### src/rtl/cam_frame_writer_if.sv
// Pixel stream from the capture stage into the frame writer.
interface cam_frame_writer_if #(
    parameter int unsigned AW = 17
) ();
    logic          vsync;
    logic          buff_wr;
    logic [AW-1:0] addr_wr;
    logic [11:0]   data12;

    modport master (output vsync, output buff_wr, output addr_wr, output data12);
    modport slave  (input  vsync, input  buff_wr, input  addr_wr, input  data12);
endinterface

### src/rtl/cam_frame_writer.sv
// Writes camera frames into a ping-pong frame buffer, validates frame length and
// publishes the last complete bank to the display side.
module cam_frame_writer #(
    parameter int unsigned FRAME_PIXELS = 76800,
    parameter int unsigned AW           = 17,
    parameter int unsigned CW           = 16
) (
    input  logic                pclk,
    input  logic                rst,
    cam_frame_writer_if.slave   pix,
    input  logic                rd_bank,
    output logic                bram_we,
    output logic [AW:0]         bram_addr,
    output logic [11:0]         bram_din,
    output logic                wr_bank,
    output logic                done_bank,
    output logic                done_valid,
    output logic                frame_done,
    output logic                frame_err,
    output logic [CW-1:0]       frame_count
);
    localparam logic [AW-1:0] FrameLen = AW'(FRAME_PIXELS);

    typedef enum logic [1:0] {StWaitLow, StWaitHigh, StCapture} state_e;

    state_e          state_q, state_d;
    logic            rd_meta_q, rd_s_q, vs_q;
    logic [AW-1:0]   pix_cnt_q, pix_cnt_d;
    logic            ovf_q, ovf_d;
    logic            bram_we_q, bram_we_d;
    logic [AW:0]     bram_addr_q, bram_addr_d;
    logic [11:0]     bram_din_q, bram_din_d;
    logic            wr_bank_q, wr_bank_d;
    logic            done_bank_q, done_bank_d;
    logic            done_valid_q, done_valid_d;
    logic            frame_done_q, frame_done_d;
    logic            frame_err_q, frame_err_d;
    logic [CW-1:0]   frame_count_q, frame_count_d;

    logic rise, fall, strobe, addr_ok, addr_hi, frame_good;

    assign rise       = pix.vsync & ~vs_q;
    assign fall       = ~pix.vsync & vs_q;
    assign strobe     = (state_q == StCapture) & pix.buff_wr & pix.vsync;
    assign addr_ok    = (pix.addr_wr != '0) && (pix.addr_wr <= FrameLen);
    assign addr_hi    = pix.addr_wr > FrameLen;
    assign frame_good = (pix_cnt_q == FrameLen) && !ovf_q;

    always_ff @(posedge pclk) begin
        if (rst) begin
            state_q       <= StWaitLow;
            rd_meta_q     <= 1'b0;
            rd_s_q        <= 1'b0;
            vs_q          <= 1'b0;
            pix_cnt_q     <= '0;
            ovf_q         <= 1'b0;
            bram_we_q     <= 1'b0;
            bram_addr_q   <= '0;
            bram_din_q    <= '0;
            wr_bank_q     <= 1'b0;
            done_bank_q   <= 1'b0;
            done_valid_q  <= 1'b0;
            frame_done_q  <= 1'b0;
            frame_err_q   <= 1'b0;
            frame_count_q <= '0;
        end else begin
            state_q       <= state_d;
            rd_meta_q     <= rd_bank;
            rd_s_q        <= rd_meta_q;
            vs_q          <= pix.vsync;
            pix_cnt_q     <= pix_cnt_d;
            ovf_q         <= ovf_d;
            bram_we_q     <= bram_we_d;
            bram_addr_q   <= bram_addr_d;
            bram_din_q    <= bram_din_d;
            wr_bank_q     <= wr_bank_d;
            done_bank_q   <= done_bank_d;
            done_valid_q  <= done_valid_d;
            frame_done_q  <= frame_done_d;
            frame_err_q   <= frame_err_d;
            frame_count_q <= frame_count_d;
        end
    end

    // Waiting for vsync low first drops any frame already in flight at reset.
    always_comb begin
        state_d = state_q;
        unique case (state_q)
            StWaitLow:  if (!pix.vsync) state_d = StWaitHigh;
            StWaitHigh: if (rise)       state_d = StCapture;
            StCapture:  if (fall)       state_d = StWaitHigh;
            default:                    state_d = StWaitLow;
        endcase
    end

    always_comb begin
        pix_cnt_d     = pix_cnt_q;
        ovf_d         = ovf_q;
        bram_we_d     = 1'b0;
        bram_addr_d   = bram_addr_q;
        bram_din_d    = bram_din_q;
        wr_bank_d     = wr_bank_q;
        done_bank_d   = done_bank_q;
        done_valid_d  = done_valid_q;
        frame_done_d  = 1'b0;
        frame_err_d   = 1'b0;
        frame_count_d = frame_count_q;

        // Lock onto the bank the display is not reading for the whole frame.
        if (state_q == StWaitHigh && rise) begin
            wr_bank_d = ~rd_s_q;
            pix_cnt_d = '0;
            ovf_d     = 1'b0;
        end

        if (strobe && addr_ok) begin
            bram_we_d   = 1'b1;
            bram_addr_d = {wr_bank_q, pix.addr_wr - AW'(1)};
            bram_din_d  = pix.data12;
            if (pix_cnt_q != '1) pix_cnt_d = pix_cnt_q + AW'(1);
        end
        if (strobe && addr_hi) ovf_d = 1'b1;

        if (state_q == StCapture && fall) begin
            if (frame_good) begin
                frame_done_d  = 1'b1;
                done_bank_d   = wr_bank_q;
                done_valid_d  = 1'b1;
                frame_count_d = frame_count_q + CW'(1);
            end else begin
                frame_err_d = 1'b1;
            end
        end
    end

    assign bram_we     = bram_we_q;
    assign bram_addr   = bram_addr_q;
    assign bram_din    = bram_din_q;
    assign wr_bank     = wr_bank_q;
    assign done_bank   = done_bank_q;
    assign done_valid  = done_valid_q;
    assign frame_done  = frame_done_q;
    assign frame_err   = frame_err_q;
    assign frame_count = frame_count_q;
endmodule

### src/flat_wrapper.sv
// flat-port wrapper written by rule: the top's interface ports become plain ports
module cam_frame_writer_flat 
#(
    parameter int unsigned FRAME_PIXELS = 76800,
    parameter int unsigned AW           = 17,
    parameter int unsigned CW           = 16
)
  (pclk, rst, rd_bank, bram_we, bram_addr, bram_din, wr_bank, done_bank, done_valid, frame_done, frame_err, frame_count, pix_vsync, pix_buff_wr, pix_addr_wr, pix_data12);
  cam_frame_writer_if #(.AW(AW)) pix_i ();
  input  logic pclk;
  input  logic rst;
  input  logic rd_bank;
  output logic bram_we;
  output logic [AW:0] bram_addr;
  output logic [11:0] bram_din;
  output logic wr_bank;
  output logic done_bank;
  output logic done_valid;
  output logic frame_done;
  output logic frame_err;
  output logic [CW-1:0] frame_count;
  input wire logic [$bits(pix_i.vsync)-1:0] pix_vsync;
  input wire logic [$bits(pix_i.buff_wr)-1:0] pix_buff_wr;
  input wire logic [$bits(pix_i.addr_wr)-1:0] pix_addr_wr;
  input wire logic [$bits(pix_i.data12)-1:0] pix_data12;
  assign pix_i.vsync = pix_vsync;
  assign pix_i.buff_wr = pix_buff_wr;
  assign pix_i.addr_wr = pix_addr_wr;
  assign pix_i.data12 = pix_data12;
  cam_frame_writer #(.FRAME_PIXELS(FRAME_PIXELS), .AW(AW), .CW(CW)) u_core (.pclk(pclk), .rst(rst), .pix(pix_i), .rd_bank(rd_bank), .bram_we(bram_we), .bram_addr(bram_addr), .bram_din(bram_din), .wr_bank(wr_bank), .done_bank(done_bank), .done_valid(done_valid), .frame_done(frame_done), .frame_err(frame_err), .frame_count(frame_count));
endmodule
### config.mk
export PLATFORM = asap7
export DESIGN_NAME = cam_frame_writer_flat
export DESIGN_NICKNAME = d
export VERILOG_FILES = /design/src/rtl/cam_frame_writer_if.sv /design/src/rtl/cam_frame_writer.sv /design/src/flat_wrapper.sv
export SDC_FILE = /design/constraint.sdc
export NUM_CORES = 1
export LEC_CHECK = 0
export BUFFER_PORTS_ARGS = -buffer_cell BUFx3_ASAP7_75t_R
export CELL_PAD_IN_SITES_DETAIL_PLACEMENT = 0
export CELL_PAD_IN_SITES_GLOBAL_PLACEMENT = 1
export CORE_ASPECT_RATIO = 0.75
export CORE_MARGIN = 3
export CORE_UTILIZATION = 40
export CORNER = TC
export DETAILED_ROUTE_END_ITERATION = 10
export PLACE_DENSITY = 0.74
export SKIP_LAST_GASP = 1
export SYNTH_ARGS = -nofsm -noshare
export SYNTH_HDL_FRONTEND = slang
export SYNTH_SLANG_ARGS = --single-unit
### constraint.sdc
# times in ps, capacitances in fF
create_clock -name pclk -period 350 [get_ports pclk]
set_input_delay 17.5 -clock pclk [delete_from_list [all_inputs] [get_ports pclk]]
set_output_delay 17.5 -clock pclk [all_outputs]
set_load 2 [all_outputs]
## Word-level counts from Yosys, hierarchy flattened

Cells that the tools add are included.
W data, S select, Z words.

- Bits of input ports: 34
- Latch bits: 0
- Word-level logic and storage cells: 60
- Register bits after elaboration: 75
- ROM bits: 0
- Output and inout bits: 52
- Memories: 0
- Bits in writable memories: 0

- Magnitude comparators: 2
- Reduce and logical (&&, ||, !) cells: 13
- Eq/ne operators: 7
- Bitwise logic cells: 8
- Multiply operators: 0
- Div/mod/pow operators: 0
- Multiplexer cells: 12
- Add/sub/neg operators: 3
- Shifts and indexed selects: 0

Operators by type and width:

| operator | number |
|---|---|
| $mux W17 | 3 |
| $add A17 B1 Y17 const B | 1 |
| $eq A17 B17 Y1 const B | 1 |
| $gt A17 B17 Y1 const B | 1 |
| $le A17 B17 Y1 const B | 1 |
| $ne A17 B17 Y1 const B | 1 |
| $reduce_bool A17 Y1 | 1 |
| $sub A17 B1 Y17 const B | 1 |
| $add A16 B1 Y16 const B | 1 |
| $logic_and A1 B1 Y1 | 6 |
| $mux W2 | 3 |
| $pmux W2 S3 | 1 |
| $mux W1 | 5 |
| $and A1 B1 Y1 | 4 |
| $ne A2 B1 Y1 const B | 2 |
| $not A1 Y1 | 4 |
| $reduce_and A3 Y1 | 1 |
| $eq A2 B1 Y1 const B | 1 |
| $eq A2 B2 Y1 const B | 1 |
| $logic_not A2 Y1 | 1 |
| $ne A2 B2 Y1 const B | 1 |
| $reduce_and A2 Y1 | 1 |
| $reduce_bool A2 Y1 | 1 |
| $reduce_or A2 Y1 | 1 |
| $logic_not A1 Y1 | 1 |

## Logic depth before layout (Yosys ltp)

Gate-level depths: netlist of the first run.

- Depth after elaboration: 6
- Depth in mapped cells: 9

## Worst setup path before layout of the first run

Ideal clock, no wire load.

- Kind: flip-flop to flip-flop
- From: reg u_core.pix_cnt_q[3]
- To: reg u_core.pix_cnt_q[13]
- Setup slack: 32.1 ps
- Cell stages (with the launch flop): 6
- Data arrival time: 296.4 ps
- Buffers on the path: 0
- Library setup time: 21.5 ps
- Path through: DFFHQNx1 > OR5x1 > OR4x1 > OR4x1 > OA211x2 > NOR3x1

- Cells in the longest elaborated chain, start to end: 3

Ends and longest elaborated chain:

| item | line | text |
|---|---|---|
| start, declared | cam_frame_writer.sv:28 | `logic [AW-1:0] pix_cnt_q, pix_cnt_d;` |
| start signal, assigned | cam_frame_writer.sv:71 | `pix_cnt_q <= pix_cnt_d;` |
| $add A17 B1 Y17 / $ne A17 B17 Y1 (equally long branches) | cam_frame_writer.sv:120 | `if (pix_cnt_q != '1) pix_cnt_d = pix_cnt_q + AW'(1);` |
| $mux W17 * | cam_frame_writer.sv:120 |  |
| $mux W17 * | cam_frame_writer.sv:116 | `if (strobe && addr_ok) begin` |

Every way passes the cells marked *; elsewhere a longest branch is shown, timed or not.
A chain may end at the register's enable or synchronous reset.

## Final worst setup path of the first run

- From: reg u_core.pix_cnt_q[1]
- To: reg u_core.pix_cnt_q[13]

The elaborated chain is that of the path after synthesis.

==> impl_metrics.json, run 1 <==
{
  "min_period_ps": 321,
  "h-tree-depth": 3,
  "final_common_cell": "BUFx3",
  "synth.area.top_cells": "DFFHQNx1 (39%), OR3x1 (6.8%), OA211x2 (6.5%), INVx1 (5.4%), OAI21x1 (4.8%)",
  "grt_pass1_vias": 3993,
  "finalHoldViolCount": 0,
  "yosysWarnings": 1,
  "multi_input_comb_area_sq_um": 28.9,
  "layout_common_cells": "BUFx3 (107), DFFHQNx1 (75), INVx1 (68)",
  "die_area_sq_um": 318,
  "drt-vias-per-instance": 6.83,
  "insertion_delay_ps": 64,
  "hold-path-endpoint": "u_core.bram_addr[2]",
  "portBuffers": 85,
  "gp_congestion": 0.578,
  "place_hpwl_mm": 1.07,
  "setup_viol_count_final": 0,
  "overflow": 0,
  "finalCritPeriodShare_pct": 91.7,
  "start_util_pct": 42.1,
  "arrival_ps": 374,
  "max_freq_mhz": 3120,
  "rr_worst_depth": 5,
  "cts_sinks": 75,
  "critPathKind": "reg2reg",
  "ys_ff_latch": 75,
  "fin_worst_skew_ps": 4.66,
  "avgSynthCellArea_sq_um": 0.128,
  "nFillCells": 723,
  "p_leak_nw": 70.9,
  "core_area_sq_um": 132,
  "grt_pass1_wl_mm": 2.15,
  "regArea_sq_um": 21.9,
  "die_h_um": 16.2,
  "grt_max_degree": 48,
  "drtIter0Drc": 93,
  "comb_power_share_pct": 9.8,
  "holdPathStages": 4,
  "fin_util_pct": 52.0,
  "worst_pin_slew_ps": 109,
  "relSlewSlack_pct": 66.0,
  "switching_share_pct": 24.2,
  "insertedDiodeCount": 0,
  "end_kind": "flip-flop",
  "cts-root-buf": "BUFx4",
  "die_w_um": 19.6,
  "clockBufferDepth": 2,
  "internal_power_mw": 0.356,
  "p_clk_share_pct": 35.6,
  "r2r-end": "u_core.pix_cnt_q[13]",
  "drc": 0,
  "min_path_type": "in2reg",
  "min-delay-start": "pix_addr_wr[1]",
  "worstReg2RegStart": "u_core.pix_cnt_q[1]",
  "yosys.area.top_type": "DFFHQNx1",
  "required_ps": 403,
  "synthDistinctLibCells": 30,
  "ir_drop_mv": 2.04,
  "clkTransAtPathRegs_ps": 25,
  "ant_nets": 0,
  "drtPass1Iterations": 4,
  "wl_per_cell_um": 2.20,
  "layout-drive-gt1-share_pct": 42.6,
  "crit_path_start_kind": "flip-flop",
  "nNetsFinal": 589,
  "cp_max_fo": 7,
  "seq_area_frac_synth_pct": 39.4,
  "grt_use_total_pct": 5.24,
  "rows": 36,
  "outcome": "finished, final reports clean",
  "syn_nets": 468,
  "pin_count": 86,
  "p_seq_share_pct": 54.7,
  "cellPowerDensity_nw_per_um2": 6850,
  "cts_buffers": 9,
  "rsz0062_at_grt": "no",
  "netlist_instances": 434,
  "syn2layout_area_growth_pct": 23.6,
  "r2r_slack_ps": 29,
  "vias": 4307,
  "cts_tree": "built",
  "p_sw_mw": 0.114,
  "synthesis.area_sq_um": 55.5,
  "maxCapViolCount": 0,
  "routed_wl_mm": 1.39,
  "tns_ps": 0,
  "maxSlewViolCount": 0,
  "synth_top_area_share_pct": 39.4
}
critical path, cell delays in order (launching register included):
cell	delay (ps)
DFFHQNx1	75
OR5x1	55
OR4x1	52
OR4x1	62
OA211x2	51
NOR3x1	14
through the flow:
stage               cells  setup WS [ps]  power, mW  hold WS [ps]  area (sq um)
floorplan             434           32.1      0.292          23.5          55.5
global placement      592           32.8      0.309          39.0          65.2
global route          631           17.4      0.482         0.168          68.6
finish                631           29.1      0.469          2.82          68.6
detailed placement    592           27.5      0.309          39.0          65.2
CTS                   629           29.5      0.472        0.0123          68.4
registers in the layout, indices dropped and copies added (netlist names):
name	count
u_core.bram_addr	18
u_core.pix_cnt_q	17
u_core.frame_count	16
u_core.bram_din	12
u_core.state_q	2
u_core.bram_we	1
u_core.done_bank	1
u_core.done_valid	1
u_core.frame_done	1
u_core.frame_err	1
u_core.ovf_q	1
u_core.rd_meta_q	1
u_core.rd_s_q	1
u_core.vs_q	1
u_core.wr_bank	1
per-layer routing:
metal | up-vias | wire length (um) | global-route usage (%)
M1 | 1738 | - | -
M2 | 2299 | 558 | 11.7
M3 | 205 | 580 | 8.89
M4 | 65 | 150 | 2.89
M5 | 0 | 97 | 2.36
M6 | 0 | 0 | 0
M7 | - | 0 | 0
Yosys cell counts:
master    number
DFFHQNx1      75
INVx1         68
OR3x1         43
OA211x2       31
OAI21x1       23
AND3x1        19
BUFx2         16
OA21x2        16
NOR2x1        15
NAND2x1       14
AND2x2        13
AO21x1        13
OR4x1         13
XNOR2x2       13
OR2x2         12
AND4x1         8
AOI211x1       6
AOI21x1        5
OR5x1          5
NOR3x1         4
OAI22x1        4
BUFx6f         3
XOR2x2         3
AO211x2        2
AO22x1         2
AO32x1         2
BUFx3          2
NAND3x1        2
OR3x2          1
OR4x2          1
cell type report:
class | instances | area share [%]
Clock buffer | 12 | 2.04
Clock inverter | 3 | 0.361
Inverter | 68 | 4.34
Multi-Input combinational cell | 270 | 42.1
Sequential cell | 75 | 31.9
Tap cell | 72 | 3.06
Timing Repair Buffer | 131 | 16.2
worst max-delay path by stage:
stage,from,to,slack [ps],cells after the start
after global routing,u_core.pix_cnt_q[1],u_core.pix_cnt_q[13],17,5
after floorplan,u_core.pix_cnt_q[3],u_core.pix_cnt_q[13],32,5
after detailed placement,u_core.pix_cnt_q[1],u_core.pix_cnt_q[13],28,5
after CTS,u_core.pix_cnt_q[1],u_core.pix_cnt_q[13],29,5
final,u_core.pix_cnt_q[1],u_core.pix_cnt_q[13],29,5
after global placement,u_core.pix_cnt_q[1],u_core.frame_count[7],33,6
power groups by stage:
stage | Combinational [mW] | Sequential [mW] | Clock, mW
after global routing | 0.0484 | 0.257 | 0.177
after CTS | 0.0460 | 0.257 | 0.170
after global placement | 0.0414 | 0.267 | 0
final | 0.0459 | 0.257 | 0.167
after floorplan | 0.0242 | 0.268 | 0
after detailed placement | 0.0416 | 0.268 | 0
logic make-up after synthesis:
kind of cell | Yosys count | synth area share, %
XOR/XNOR | 16 | 4.62
flip-flops | 75 | 39.4
buffers and inverters | 89 | 8.57
AO/OA/AOI/OAI | 104 | 22.1
AND/OR/NAND/NOR | 150 | 25.3
what timing repair did:
action                    CTS  global route
resized for setup           0             0
hold endpoints to repair   26             2
hold buffers               22             2
setup buffers               0             0
(Power assumes the default switching activity.)
==> run 2: changes to the inputs <==
--- a/config.mk
+++ b/config.mk
@@ -5,6 +5,7 @@
 export SDC_FILE = /design/constraint.sdc
 export NUM_CORES = 1
 export LEC_CHECK = 0
+export ABC_AREA = 1
 export BUFFER_PORTS_ARGS = -buffer_cell BUFx3_ASAP7_75t_R
 export CELL_PAD_IN_SITES_DETAIL_PLACEMENT = 0
 export CELL_PAD_IN_SITES_GLOBAL_PLACEMENT = 1
@@ -13,7 +14,7 @@
 export CORE_UTILIZATION = 40
 export CORNER = TC
 export DETAILED_ROUTE_END_ITERATION = 10
-export PLACE_DENSITY = 0.74
+export PLACE_DENSITY = 0.72
 export SKIP_LAST_GASP = 1
 export SYNTH_ARGS = -nofsm -noshare
 export SYNTH_HDL_FRONTEND = slang
==> impl_metrics.json, run 2 <==
{
  "min-delay-start": "pix_addr_wr[1]",
  "die_w_um": 21.8,
  "synth_top_area_share_pct": 29.2,
  "overflow": 0,
  "arrival_ps": 373,
  "p_seq_share_pct": 50.9,
  "synth_ff_type": "DFFHQNx1",
  "grt_pass1_wl_mm": 2.60,
  "synth_most_common_cell": "NOR2x1",
  "ant_nets": 0,
  "async_reset_ff_share_pct": 0,
  "start_util_pct": 40.9,
  "cts_tree": "built",
  "max_freq_mhz": 3200,
  "min_path_type": "in2reg",
  "switching_share_pct": 26.6,
  "cts_buffers": 9,
  "synth.area.top_cells": "DFFHQNx1 (29%), OAI21x1 (12%), NOR2x1 (12%), NOR2x2 (6.4%), NAND2x1 (5.7%)",
  "core_area_sq_um": 183,
  "insertion_delay_ps": 65,
  "wl_per_cell_um": 1.97,
  "largest_reg_flops": 18,
  "yosys.area.top_type": "DFFHQNx1",
  "grt_pass1_vias": 5029,
  "gp_congestion": 0.553,
  "p_clk_share_pct": 35.6,
  "place_hpwl_mm": 1.26,
  "fin_worst_skew_ps": 4.21,
  "vias": 5097,
  "netlist_instances": 607,
  "place_area_sq_um": 83.2,
  "layout-drive-gt1-share_pct": 35.5,
  "cp_max_fo": 11,
  "nFillCells": 951,
  "dpl.cell_count": 762,
  "avgSynthCellArea_sq_um": 0.123,
  "yosys-top-cells-count": "NOR2x1 (104), INVx1 (90), OAI21x1 (80)",
  "ir_drop_mv": 2.18,
  "p_leak_nw": 84.1,
  "crit_path_start_kind": "flip-flop",
  "required_ps": 410,
  "portBuffers": 85,
  "yosysWarnings": 1,
  "synthDistinctLibCells": 31,
  "r2r_slack_ps": 37,
  "grt_max_degree": 36,
  "cts_sinks": 75,
  "rows": 43,
  "post_cts.repair.setup_buffers": 0,
  "synthesis.area_sq_um": 75.0,
  "grt_use_total_pct": 5.16,
  "syn2layout_area_growth_pct": 18.0,
  "cts-root-buf": "BUFx4",
  "syn_nets": 641,
  "insertedDiodeCount": 0,
  "min_period_ps": 313,
  "clkTransAtPathRegs_ps": 24,
  "layout_common_cells": "NOR2x1 (104), BUFx3 (92), INVx1 (89)",
  "p_sw_mw": 0.135,
  "drtPass1Iterations": 4,
  "drt-vias-per-instance": 6.18,
  "design_area_sq_um": 88.4,
  "cellPowerDensity_nw_per_um2": 5740,
  "outcome": "finished, final reports clean",
  "seq_area_frac_synth_pct": 29.2,
  "end_kind": "flip-flop",
  "drc": 0,
  "worst_pin_slew_ps": 109,
  "clockBufferDepth": 2,
  "internal_power_mw": 0.373,
  "tns_ps": 0,
  "fin_ws_ps": 37.3,
  "maxCapViolCount": 0,
  "critPathKind": "reg2reg",
  "setup_viol_count_final": 0,
  "die_area_sq_um": 389,
  "finalHoldViolCount": 0,
  "rsz0062_at_grt": "no",
  "final_common_cell": "NOR2x1",
  "comb_power_share_pct": 13.5,
  "worstReg2RegStart": "u_core.pix_cnt_q[2]",
  "ys_ff_latch": 75,
  "fin_util_pct": 48.3,
  "layout.cells.non_filler": 825,
  "nNetsFinal": 768,
  "die_h_um": 17.9,
  "maxSlewViolCount": 0,
  "pin_count": 86,
  "h-tree-depth": 3,
  "routed_wl_mm": 1.63,
  "finalCritPeriodShare_pct": 89.3,
  "relSlewSlack_pct": 65.9,
  "crit_start": "u_core.pix_cnt_q[2]",
  "drtIter0Drc": 92,
  "dp_slack_ps": 44.3
}
==> run 2: cell count changes after synthesis, moves of 28 or more <==
cell / previous run / this run
NOR2x1: 15 / 104
OAI21x1: 23 / 80
NAND2x1: 14 / 49
AOI21x1: 5 / 33
NOR2x2: 0 / 33
OA211x2: 31 / 2
OR3x1: 43 / 3
==> run 2: worst max-delay path: stages, from the launching register on <==
cell and delay, ps:
DFFHQNx1 80, NOR2x2 29, NAND2x1 31, NOR2x2 38
NAND3x2 40, BUFx6f 35, OAI21x1 14, OAI21x1 22
NOR2x2 12
==> run 2: layout make-up <==
| class | count | area (sq um) | share of cell area (%) |
|---|---|---|---|
| clock buffers | 14 | 1.63 | 1.85 |
| repair buffers | 144 | 12.2 | 13.8 |
| clock inverters | 2 | 0.175 | 0.198 |
| multi-input cells | 412 | 46.0 | 52.0 |
| flip-flops and latches | 75 | 21.9 | 24.7 |
| well taps | 86 | 2.51 | 2.84 |
| inverters | 92 | 4.07 | 4.60 |
==> run 2: layer usage <==
layer | routed length [um] | vias to the layer above | track usage [%]
M1 | - | 2155 | -
M2 | 678 | 2706 | 11.2
M3 | 715 | 168 | 9.33
M4 | 169 | 66 | 3.27
M5 | 61 | 2 | 1.49
M6 | 0 | 0 | 0
M7 | 0 | - | 0
==> run 2: path summary, 6_finish.rpt <==
check / end / cells past startpoint
hold / removal: u_core.bram_addr[1] / 4
setup reg to reg: u_core.pix_cnt_q[3] / 8
hold reg to reg: u_core.rd_s_q / 1
setup / recovery: u_core.pix_cnt_q[3] / 8
==> run 2: cell families (layout without fill, tap and decap cells) <==
kind of cell | after synthesis | in the layout | share of synthesized area (%)
simple gates | 245 | 245 | 33.7
compound gates | 141 | 141 | 22.1
flops | 75 | 75 | 29.2
xor+xnor | 26 | 26 | 5.56
buf+inv | 120 | 252 | 9.51
==> run 2: timing repair <==
item                      4_1_cts  5_1_grt
resized for setup               0        0
hold endpoints to repair       43        2
hold buffers                   45        2
==> run 2: power groups by stage <==
| stage | registers [mW] | clock network, mW | logic [mW] |
|---|---|---|---|
| floorplan | 0.269 | 0 | 0.0437 |
| detailed placement | 0.269 | 0 | 0.0603 |
| finish | 0.258 | 0.181 | 0.0686 |
| CTS | 0.258 | 0.186 | 0.0688 |
| global placement | 0.269 | 0 | 0.0599 |
| global route | 0.258 | 0.192 | 0.0724 |
==> run 2: per-stage QoR <==
step | hold slack (ps) | power, mW
floorplan | 24.6 | 0.312
global route | 2.37 | 0.523
finish | 5.58 | 0.507
global placement | 41.2 | 0.329
CTS | 0.593 | 0.513
detailed placement | 41.1 | 0.329
==> run 3: changes to the inputs <==
--- a/config.mk
+++ b/config.mk
@@ -6,7 +6,6 @@
 export NUM_CORES = 1
 export LEC_CHECK = 0
 export ABC_AREA = 1
-export BUFFER_PORTS_ARGS = -buffer_cell BUFx3_ASAP7_75t_R
 export CELL_PAD_IN_SITES_DETAIL_PLACEMENT = 0
 export CELL_PAD_IN_SITES_GLOBAL_PLACEMENT = 1
 export CORE_ASPECT_RATIO = 0.75
@@ -14,7 +13,9 @@
 export CORE_UTILIZATION = 40
 export CORNER = TC
 export DETAILED_ROUTE_END_ITERATION = 10
-export PLACE_DENSITY = 0.72
+export DONT_BUFFER_PORTS = 1
+export PLACE_DENSITY = 0.67
+export RECOVER_POWER = 25
 export SKIP_LAST_GASP = 1
 export SYNTH_ARGS = -nofsm -noshare
 export SYNTH_HDL_FRONTEND = slang
==> impl_metrics.json, run 3 (synthesis gave the netlist of run 2 again) <==
{
  "clockBufferDepth": 2,
  "nNetsFinal": 734,
  "crit_path_start_kind": "flip-flop",
  "max_freq_mhz": 3170,
  "internal_power_mw": 0.373,
  "layout-drive-gt1-share_pct": 32.2,
  "hold-path-endpoint": "u_core.frame_count[8]",
  "end_kind": "flip-flop",
  "maxCapViolCount": 0,
  "cp_max_fo": 16,
  "cts-root-buf": "BUFx4",
  "finalCritPeriodShare_pct": 90.0,
  "rsz0062_at_grt": "no",
  "routed_wl_mm": 1.68,
  "grt_max_degree": 48,
  "worstReg2RegStart": "u_core.state_q[0]",
  "design_area_sq_um": 85.3,
  "cellPowerDensity_nw_per_um2": 6210,
  "grt_use_total_pct": 5.26,
  "ir_drop_mv": 2.90,
  "pin_count": 86,
  "fin_ws_ps": 35.0,
  "start_util_pct": 40.9,
  "final_common_cell": "NOR2x1",
  "worst_pin_slew_ps": 176,
  "switching_share_pct": 29.6,
  "cts_buffers": 9,
  "portBuffers": 0,
  "vias": 5165,
  "wl_per_cell_um": 2.13,
  "insertion_delay_ps": 68,
  "core_area_sq_um": 183,
  "h-tree-depth": 3,
  "grt_pass1_vias": 4913,
  "p_sw_mw": 0.157,
  "ant_nets": 0,
  "post_cts.repair.setup_buffers": 0,
  "gp_congestion": 0.557,
  "outcome": "finished, final reports clean",
  "finalHoldViolCount": 0,
  "comb_power_share_pct": 12.4,
  "fin_worst_skew_ps": 5.21,
  "die_h_um": 17.9,
  "largest_reg_flops": 18,
  "drtIter0Drc": 61,
  "tns_ps": 0,
  "cts_sinks": 75,
  "drt-vias-per-instance": 6.53,
  "clkTransAtPathRegs_ps": 30,
  "setup_viol_count_final": 0,
  "die_area_sq_um": 389,
  "drtPass1Iterations": 3,
  "grt_pass1_wl_mm": 2.61,
  "arrival_ps": 372,
  "r2r-end": "u_core.bram_din[2]",
  "min_path_type": "in2reg",
  "place_area_sq_um": 76.0,
  "layout_common_cells": "NOR2x1 (104), BUFx2 (94), INVx1 (90)",
  "maxSlewViolCount": 0,
  "insertedDiodeCount": 0,
  "p_total_mw": 0.530,
  "cts_tree": "built",
  "rr_worst_depth": 11,
  "critPathKind": "reg2reg",
  "p_leak_nw": 75.3,
  "place_hpwl_mm": 1.25,
  "rows": 43,
  "min-delay-start": "rst",
  "r2r_slack_ps": 35,
  "syn2layout_area_growth_pct": 13.8,
  "dp_slack_ps": 53.1,
  "die_w_um": 21.8,
  "required_ps": 407,
  "drc": 0,
  "relSlewSlack_pct": 45.1,
  "overflow": 0,
  "holdPathStages": 2,
  "fin_util_pct": 46.6,
  "min_period_ps": 315,
  "p_seq_share_pct": 48.6,
  "p_clk_share_pct": 39.0
}
run 3: layer usage:
| metal | share of wire (%) | global-route usage, % | up-vias | routed length, um |
|---|---|---|---|---|
| M7 | 0 | 0 | - | 0 |
| M6 | 0 | 0 | 0 | 0 |
| M5 | 4.1 | 1.57 | 2 | 69 |
| M4 | 14 | 3.71 | 59 | 228 |
| M3 | 43 | 9.38 | 258 | 720 |
| M2 | 39 | 11.2 | 2760 | 664 |
| M1 | - | - | 2086 | - |
run 3: how the worst max path moves through the flow:
| stage | start | to | slack (ps) | cells after the start |
|---|---|---|---|---|
| after detailed placement | u_core.pix_cnt_q[2] | u_core.pix_cnt_q[13] | 53 | 9 |
| after global routing | u_core.state_q[0] | u_core.bram_din[9] | 23 | 11 |
| after CTS | u_core.state_q[0] | u_core.bram_din[11] | 38 | 11 |
| after global placement | u_core.pix_cnt_q[2] | u_core.pix_cnt_q[13] | 58 | 9 |
| final | u_core.state_q[0] | u_core.bram_din[2] | 35 | 11 |
| after floorplan | u_core.pix_cnt_q[2] | u_core.pix_cnt_q[3] | 62 | 8 |
run 3: final cells by class:
type	instances	area, sq um
timing repair buffer	110	8.43
multi-input combinational	412	46.0
fill	937	97.7
clock inverter	6	1.17
clock buffer	10	1.36
tap	86	2.51
sequential	75	21.9
inverter	92	4.05
run 3: metrics by stage:
step	cells	hold slack, ps
after floorplan	607	24.6
after global placement	681	16.4
after detailed placement	681	16.3
after CTS	790	0.402
after global routing	791	1.10
final	791	3.07
run 3: repair_timing:
item	in CTS	in global routing
endpoints found under the hold margin	63	1
gates resized for setup	0	0
hold buffers	93	1
run 3: critical path, stage by stage, from the launching register on:
cell	delay (ps)
DFFHQNx1	64
INVx1	23
NOR2x1	14
AND3x1	25
INVx1	15
AOI21x1	16
NAND2x2	16
BUFx3	47
OAI21x1	18
BUFx2	30
NOR2x2	9
BUFx2	18
run 3: power groups by stage:
| stage | sequential [mW] | combinational [mW] | clock, mW |
|---|---|---|---|
| after floorplan | 0.269 | 0.0437 | 0 |
| after global placement | 0.269 | 0.0444 | 0 |
| after detailed placement | 0.269 | 0.0447 | 0 |
| after CTS | 0.258 | 0.0650 | 0.212 |
| after global routing | 0.258 | 0.0690 | 0.219 |
| final | 0.258 | 0.0656 | 0.207 |
